File: src/rtl/de_morgan_pkg.sv
// Shared types and reference helpers for the De Morgan NOR sweep tester.
package de_morgan_pkg;

  typedef enum logic [2:0] {
    IDLE  = 3'd0,
    DRIVE = 3'd1,
    WAIT  = 3'd2,
    CHECK = 3'd3,
    DONE  = 3'd4
  } state_e;

  // Widest operand the reference helper handles; also keeps the vector count inside 32 bits.
  localparam int MAXW = 15;

  function automatic int unsigned num_vectors(input int unsigned w);
    return 32'd1 << (2 * w);
  endfunction

  function automatic logic [MAXW-1:0] nor_ref(input logic [MAXW-1:0] a,
                                               input logic [MAXW-1:0] b);
    return ~a & ~b;
  endfunction

endpackage

File: src/rtl/de_morgan_tester.sv
// Walks every {a,b} operand pair into a NOR gate, waits SETTLE cycles,
// and scores the returned c against ~a & ~b.
module de_morgan_tester
  import de_morgan_pkg::*;
#(
  parameter int W      = 1,
  parameter int SETTLE = 1
) (
  input  logic           clk,
  input  logic           rst,
  input  logic           start,
  input  logic [W-1:0]   c_in,
  output logic [W-1:0]   a_out,
  output logic [W-1:0]   b_out,
  output logic           busy,
  output logic           done,
  output logic           pass,
  output logic [2*W:0]   err_cnt,
  output logic [2*W-1:0] first_fail,
  output logic           fail_seen
);

  localparam int VW    = 2 * W;
  localparam int EW    = 2 * W + 1;
  localparam int CW    = (SETTLE > 1) ? $clog2(SETTLE) : 1;
  localparam int SLAST = (SETTLE > 0) ? SETTLE - 1 : 0;
  localparam int unsigned NVEC = num_vectors(W);
  localparam logic [VW-1:0] VLAST = VW'(NVEC - 1);

  state_e        state_q, state_d;
  logic [VW-1:0] vec_q, vec_d;
  logic [CW-1:0] cnt_q, cnt_d;
  logic [W-1:0]  a_q, a_d, b_q, b_d;
  logic [EW-1:0] err_q, err_d;
  logic [VW-1:0] ff_q, ff_d;
  logic          fs_q, fs_d;

  logic [W-1:0]  expected;
  logic          mism;

  // Reference is taken from the registered operands actually presented to the gate.
  assign expected = W'(nor_ref(MAXW'(a_q), MAXW'(b_q)));
  assign mism     = (c_in != expected);

  always_ff @(posedge clk or posedge rst) begin
    if (rst) begin
      state_q <= IDLE;
      vec_q   <= '0;
      cnt_q   <= '0;
      a_q     <= '0;
      b_q     <= '0;
      err_q   <= '0;
      ff_q    <= '0;
      fs_q    <= 1'b0;
    end else begin
      state_q <= state_d;
      vec_q   <= vec_d;
      cnt_q   <= cnt_d;
      a_q     <= a_d;
      b_q     <= b_d;
      err_q   <= err_d;
      ff_q    <= ff_d;
      fs_q    <= fs_d;
    end
  end

  always_comb begin
    state_d = state_q;
    vec_d   = vec_q;
    cnt_d   = cnt_q;
    a_d     = a_q;
    b_d     = b_q;
    err_d   = err_q;
    ff_d    = ff_q;
    fs_d    = fs_q;
    case (state_q)
      IDLE, DONE: begin
        if (start) begin
          state_d = DRIVE;
          vec_d   = '0;
          err_d   = '0;
          ff_d    = '0;
          fs_d    = 1'b0;
        end
      end
      DRIVE: begin
        a_d     = vec_q[VW-1:W];
        b_d     = vec_q[W-1:0];
        cnt_d   = '0;
        state_d = (SETTLE > 0) ? WAIT : CHECK;
      end
      WAIT: begin
        if (cnt_q == CW'(SLAST)) state_d = CHECK;
        else                     cnt_d   = cnt_q + CW'(1);
      end
      CHECK: begin
        if (mism) begin
          err_d = err_q + EW'(1);
          if (!fs_q) begin
            ff_d = {a_q, b_q};
            fs_d = 1'b1;
          end
        end
        // The last vector's CHECK ends the sweep, so vec never wraps.
        if (vec_q == VLAST) begin
          state_d = DONE;
        end else begin
          vec_d   = vec_q + VW'(1);
          state_d = DRIVE;
        end
      end
      default: state_d = IDLE;
    endcase
  end

  assign a_out      = a_q;
  assign b_out      = b_q;
  assign busy       = (state_q == DRIVE) || (state_q == WAIT) || (state_q == CHECK);
  assign done       = (state_q == DONE);
  assign pass       = done && (err_q == '0);
  assign err_cnt    = err_q;
  assign first_fail = ff_q;
  assign fail_seen  = fs_q;

endmodule

File: config.mk
export PLATFORM = ihp-sg13g2
export DESIGN_NAME = de_morgan_tester
export DESIGN_NICKNAME = d
export VERILOG_FILES = /design/src/rtl/de_morgan_pkg.sv /design/src/rtl/de_morgan_tester.sv
export SDC_FILE = /design/constraint.sdc
export NUM_CORES = 1
export LEC_CHECK = 0
export BUFFER_PORTS_ARGS = -buffer_cell sg13g2_buf_4
export CAP_MARGIN = 40
export CORE_AREA = 18 18 81 84
export DETAILED_ROUTE_END_ITERATION = 12
export DIE_AREA = 0 0 99 102
export REMOVE_ABC_BUFFERS = 1
export SYNTH_ARGS = -nofsm -noshare
export SYNTH_HDL_FRONTEND = slang
export SYNTH_SLANG_ARGS = --single-unit
export TNS_END_PERCENT = 50
File: constraint.sdc
create_clock -name clk -period 1.2 [get_ports clk]
set_input_delay 0.18 -clock clk [delete_from_list [all_inputs] [get_ports clk]]
set_output_delay 0.18 -clock clk [all_outputs]
set_load 0.01 [all_outputs]
==> results.md, run 1 <==
* Status: finished clean
* Hold_sp: start
* Final Cycle Share at 89.3%
* Max Cap Viol at 0
* Io pins at 15
* CTS tree: done
* Initial antenna violation count at 0
* Min cycle time layout at 1070 ps
* Maximum vdd drop at just under 0.007 V
* Num CTS Buffers at 3
* Setup TNS Final at 0 ps
* H-tree depth at 1
* Critical Path Sink Type: primary output
* Seq/Total Area, Yosys at 54.8%
* Clock skew at 0.461 ps
* Nets at 92
* Setup WS post-layout at between 100 and 150 ps
* CTS root buf: buf_2
* Syn. warnings at 1
* FF+latch count, synth at 13
* N_taps at 0
* Placement Setup Slack at roughly 220 ps
* Crit Path Max Fanout at 7
* Share of cells above drive strength 1 at 26.4%
* Port buffer count at 14
* First-pass GRT wire length at about 3.3 mm
* Core Rows at 17
* CP Launch Type: flop
* RR Startpoint: state_q[0]
* Drt first-iter violations at 47
* Leak at 168 nW
* Setup crit end: pass
* Crit path from: state_q[0]
* Vias in the first global route at 534
* Final GP Congestion at 0.472
* CTS Buffer Depth at 2
* Crit path kind: flop to primary output
* Fmax achieved at 933 MHz
* RSZ-0062 raised after global routing: no
* Antenna Nets Post-Route at 0
* R2r endpoint: first_fail[0]
* Detailed-route DRC error count at 0
* Clock transition at path regs at around 70 ps
* Cells after Synth at a little under 70
* HPWL after DPL at ~1.5 mm
* Clock tree sinks at 13
* Total die area at 10,100 µm²
* Yosys cell types at 20
* PD cells at 1200 nW/µm²
* Worst Tran Pin Value at 257 ps
* Avg Cell Area, Syn at approximately 17 µm²
* Largest net degree at the start of global routing at 8
* R2R Setup Slk at 200 ps
* Crit path DAT at a little under 900 ps
* Total core area at ~4000 µm²
* Total track usage at 3.05%
* Slew HR at 89.7%
* Final Hold Viols at 0
* Later-pin clock latency in the skew report at ~170 ps
* Starting Density at 29.0%
* Worst R2R Path Depth at 4
* Remaining Overflow, GRT at 0
* Mapped Area at 1160 µm²
* Via count at 492
* Post-Route WL at between 1.5 and 2 mm
* HP Class: input pin to flop
* Critical Path RT at 1020 ps
* Die H at about 100 µm
* Wire per inst at around 22 µm
* Postcts setup bufs at 0
* Via-per-instance ratio at 5.66
* Setup Viol. Count Final at 0
* Max-fanout violation count at 0
* Pre-antenna DRT Iters at 4
* Max Slew Vio Count at 0
* Chip Width at 99 µm
* Ant. Diodes at 0
* Layout area overhead at 22.3%
## critical path: stages, from the launching register on
cell and delay [ps]:
dfrbpq_1 250, nor2_1 140, nand2_2 100, nor4_2 100
buf_4 130
## cell usage in the layout (no fill, tap or decap)
cell type	instances
o21ai_1	5
mux2_2	1
inv_1	6
or2_1	2
nor2_1	6
buf_4	14
or3_1	1
nand2b_1	3
and2_1	1
mux2_1	2
or2_2	1
a21o_1	5
dfrbpq_1	13
nor2b_1	2
nand3b_1	1
a21oi_1	5
nand2_2	1
nand2_1	6
buf_2	4
nor3_1	5
xnor2_1	1
a21oi_2	1
nor4_2	1
## what timing repair did
action | 4_1_cts | 5_1_grt
setup endpoints to repair | 0 | 1
gates resized for setup | 0 | 2
hold buffers | 0 | 0
endpoints found under the hold margin | 0 | 0
## through the flow
step / hold slack (ps) / area, µm² / cells / total power, mW / utilization (%)
after floorplan: 261 / 1160 / 68 / 1.32 / -
after global placement: 309 / 1380 / 83 / 1.57 / 34.3
after detailed placement: 305 / 1380 / 83 / 1.58 / 34.3
after CTS: 164 / 1410 / 87 / 1.72 / 35.1
after global routing: 159 / 1420 / 87 / 1.82 / 35.5
final: 167 / 1420 / 87 / 1.70 / 35.5
## where the power goes
part	switching, mW	internal, mW	total (mW)
Clock	0.0861	0.0528	0.139
Sequential	0.145	0.848	0.992
Combinational	0.243	0.327	0.570
## how the worst min path moves through the flow
stage	end	slack, ps	cells past startpoint
after global routing	state_q[2]	160	2
final	state_q[2]	170	2
after CTS	state_q[2]	160	2
after floorplan	state_q[2]	260	1
after detailed placement	first_fail[0]	300	1
after global placement	first_fail[1]	310	1
## synth_stat cells (all sizes together)
master | n | area [µm²]
a21oi | 6 | 59.9
nand2b | 3 | 27.2
nor2b | 2 | 18.1
xnor2 | 1 | 14.5
and2 | 1 | 9.07
o21ai | 5 | 45.4
nor4 | 1 | 10.9
inv | 5 | 27.2
nand3b | 1 | 12.7
a21o | 5 | 63.5
nand2 | 7 | 50.8
dfrbpq | 13 | 637
nor2 | 6 | 43.5
or3 | 1 | 12.7
nor3 | 5 | 45.4
mux2 | 3 | 56.2
or2 | 3 | 29.0
## kinds of logic after synthesis
kind of cell	Yosys count	share of synthesized area, %
AOI/OAI and AO/OA	16	14.5
muxes	3	4.84
xor gates and xnor gates	1	1.25
and+or+nand+nor	30	22.3
DFF	13	54.8
buffers and inverters	5	2.34
## sequential cells by signal, summed over array words and instances (netlist names)
register	flops
err_cnt	3
state_q	3
first_fail	2
vec_q	2
a_out	1
b_out	1
fail_seen	1
## final cells by class
type | count | area [µm²]
Timing Repair Buffer | 15 | 212
Fill cell | 265 | 2590
Inverter | 5 | 27.2
Clock buffer | 3 | 27.2
Clock inverter | 1 | 5.44
Multi-Input combinational cell | 50 | 513
Sequential cell | 13 | 637
## metal layers
layer / up-vias / wire [µm] / global-route usage [%]
Metal3: 6 / 812 / 4.91
Metal2: 207 / 1060 / 7.52
Metal4: 0 / 12 / 0
Metal5: - / 0 / 0
Metal1: 279 / - / -
Note: power is estimated with default switching activity, not from simulation.
==> run 2, diff against run 1 <==
- CELL_PAD_IN_SITES_DETAIL_PLACEMENT: unset -> 0
- CELL_PAD_IN_SITES_GLOBAL_PLACEMENT: unset -> 2
- PLACE_DENSITY_LB_ADDON: unset -> 0.1
==> results.md, run 2 (synthesized netlist as in run 1, its figures left out) <==
* Status: finished clean
* Pre-antenna DRT Iters at 4 (unchanged)
* Max Cap Viol at 0 (unchanged)
* Nets at 92 (unchanged)
* Port buffer count at 14 (unchanged)
* Via-per-instance ratio at 6.06 (+7.1%)
* Chip Width at 99 µm (unchanged)
* Clock transition at path regs at 90 ps (+20 ps)
* Commonest non-fill, non-tap cells in the layout: buf_4 (14), dfrbpq_1 (12), nand2_1 (7)
* Antenna Nets Post-Route at 0 (unchanged)
* Total die area at 10,100 µm² (unchanged)
* Core Rows at 17 (unchanged)
* Internal at 1.23 mW (+0.33%)
* Max Slew Vio Count at 0 (unchanged)
* Critical Path Sink Type: primary output
* Worst Tran Pin Value at 254 ps (-3.08 ps)
* Final GP Congestion at 0.488 (+3.4%)
* Final Hold Viols at 0 (unchanged)
* Min cycle time layout at 1070 ps (-5.32 ps)
* Sequential share of power at 58.4% (about the same)
* Most common cell after layout, fill and taps aside: buf_4
* Clock share of power at 8.6% (+0.4 points)
* Final non-filler cell total at 87 (unchanged)
* Total track usage at 3.24% (+0.20 points)
* Clock tree sinks at 13 (unchanged)
* PD cells at 1210 nW/µm² (+1.3%)
* Top delay family on crit path: simple AND/OR/NAND/NOR gates
* Remaining Overflow, GRT at 0 (unchanged)
* Max-fanout violation count at 0 (unchanged)
* Total core area at 4010 µm² (unchanged)
* CTS Buffer Depth at 2 (unchanged)
* Setup Viol. Count Final at 0 (unchanged)
* HPWL after DPL at 1.57 mm (+6.2%)
* R2R Setup Slk at 190 ps (about the same)
* Slew HR at 89.9% (+0.12 points)
* Buf+Inv Stages, Crit Path at 1 (unchanged)
* Detailed-route DRC error count at 0 (unchanged)
* Post-Place Cells at 83 (unchanged)
* Largest net degree at the start of global routing at 8 (unchanged)
* Slowest stage delay, CP at 250 ps (about the same)
* Drt first-iter violations at 27 (-43%)
* Num CTS Buffers at 3 (unchanged)
* Setup TNS Final at 0 ps (unchanged)
* Logic pwr share at 33.0% (-0.5 points)
* Critical Path RT at 1020 ps (about the same)
* Crit path DAT at 890 ps (about the same)
* Crit Path Max Fanout at 6 (-1)
* Die H at 102 µm (unchanged)
* RSZ-0062 raised after global routing: no
* First-pass GRT wire length at 3.52 mm (+5.1%)
* Sw Pwr at 0.481 mW (+1.4%)
* Crit path kind: flop to primary output
* CP Launch Type: flop
* Vias in the first global route at 596 (+12%)
* Post-Route WL at 2.01 mm (+7.0%)
* Maximum vdd drop at 0.00442 V (-35%)
* Later-pin clock latency in the skew report at 180 ps (about the same)
* Slowest stage cell, crit path: dfrbpq_1
* HP Class: input pin to flop
* Initial antenna violation count at 0 (unchanged)
* Sw frac at 28.1% (+0.21 points)
* N_taps at 0 (unchanged)
* Leak at 168 nW (about the same)
* CTS tree: done
* Io pins at 15 (unchanged)
* Power Total at 1.71 mW (+0.61%)
* Postcts setup bufs at 0 (unchanged)
* Critical path, cell by cell: nor2_2, nand2_1, nor4_1, buf_4
* Share of cells above drive strength 1 at 26.4% (unchanged)
* Fmax achieved at 937 MHz (+0.50%)
* CTS root buf: buf_2
* Ant. Diodes at 0 (unchanged)
* H-tree depth at 1 (unchanged)
* Wire per inst at 23.1 µm (+7.0%)
* Layout area overhead at 21.5%
* WHS at 147 ps (-20.4 ps)
* Final Cycle Share at 88.9% (-0.44 points)
* Starting Density at 29.0% (unchanged)
* Via count at 527 (+7.1%)
* Layout Utilization at 35.2% (-0.23 points)
* Clock skew at 11.2 ps (+10.7 ps)
[run 2: cell types whose count changed in the layout (fill, tap and decap cells not counted)]
cell,change
dfrbpq_2,+1
nor4_1,+1
nand2_1,+1
nor4_2,-1
nor2_1,-1
nor2_2,+1
nand2_2,-1
dfrbpq_1,-1
[run 2: worst paths after layout]
check,start,end,cells past startpoint
min in group asynchronous,rst,err_cnt[2],2
min reg2reg,first_fail[0],first_fail[0],1
max,state_q[1],pass,4
max in group asynchronous,rst,state_q[2],3
min,start,state_q[2],2
max reg2reg,state_q[1],err_cnt[0],4
[run 2: metal layers]
layer | vias to the layer above | routed length [µm] | share of wire, % | track usage [%]
Metal1 | 280 | - | - | -
Metal5 | - | 0 | 0 | 0
Metal3 | 4 | 1070 | 53 | 6.02
Metal2 | 243 | 918 | 46 | 7.01
Metal4 | 0 | 20 | 0.99 | 0
[run 2: what timing repair did]
action                     CTS  global route
resized for setup            0             2
setup endpoints to repair    0             1
hold buffers                 0             0
hold endpoints to repair     0             0
[run 2: through the flow]
stage                     cell area, µm²  setup slack, ps
after floorplan                     1160              331
after global placement              1380              201
after detailed placement            1380              183
after CTS                           1410             47.8
after global routing                1410             25.5
final                               1410              133
[run 2: area by class of cell]
type | count | area [µm²]
clock buffers | 3 | 27.2
repair buffers | 15 | 212
fillers | 268 | 2600
clock inverters | 1 | 5.44
multi-input cells | 50 | 503
flip-flops and latches | 13 | 639
inverters | 5 | 27.2
[run 2: power groups by stage]
stage	Combinational, mW	Clock [mW]	Sequential [mW]
2_1_floorplan	0.336	0	0.989
3_3_place_gp	0.578	0	1.01
3_5_place_dp	0.572	0	1.01
4_1_cts	0.576	0.151	0.998
5_1_grt	0.638	0.170	1.03
6_report	0.566	0.147	0.999
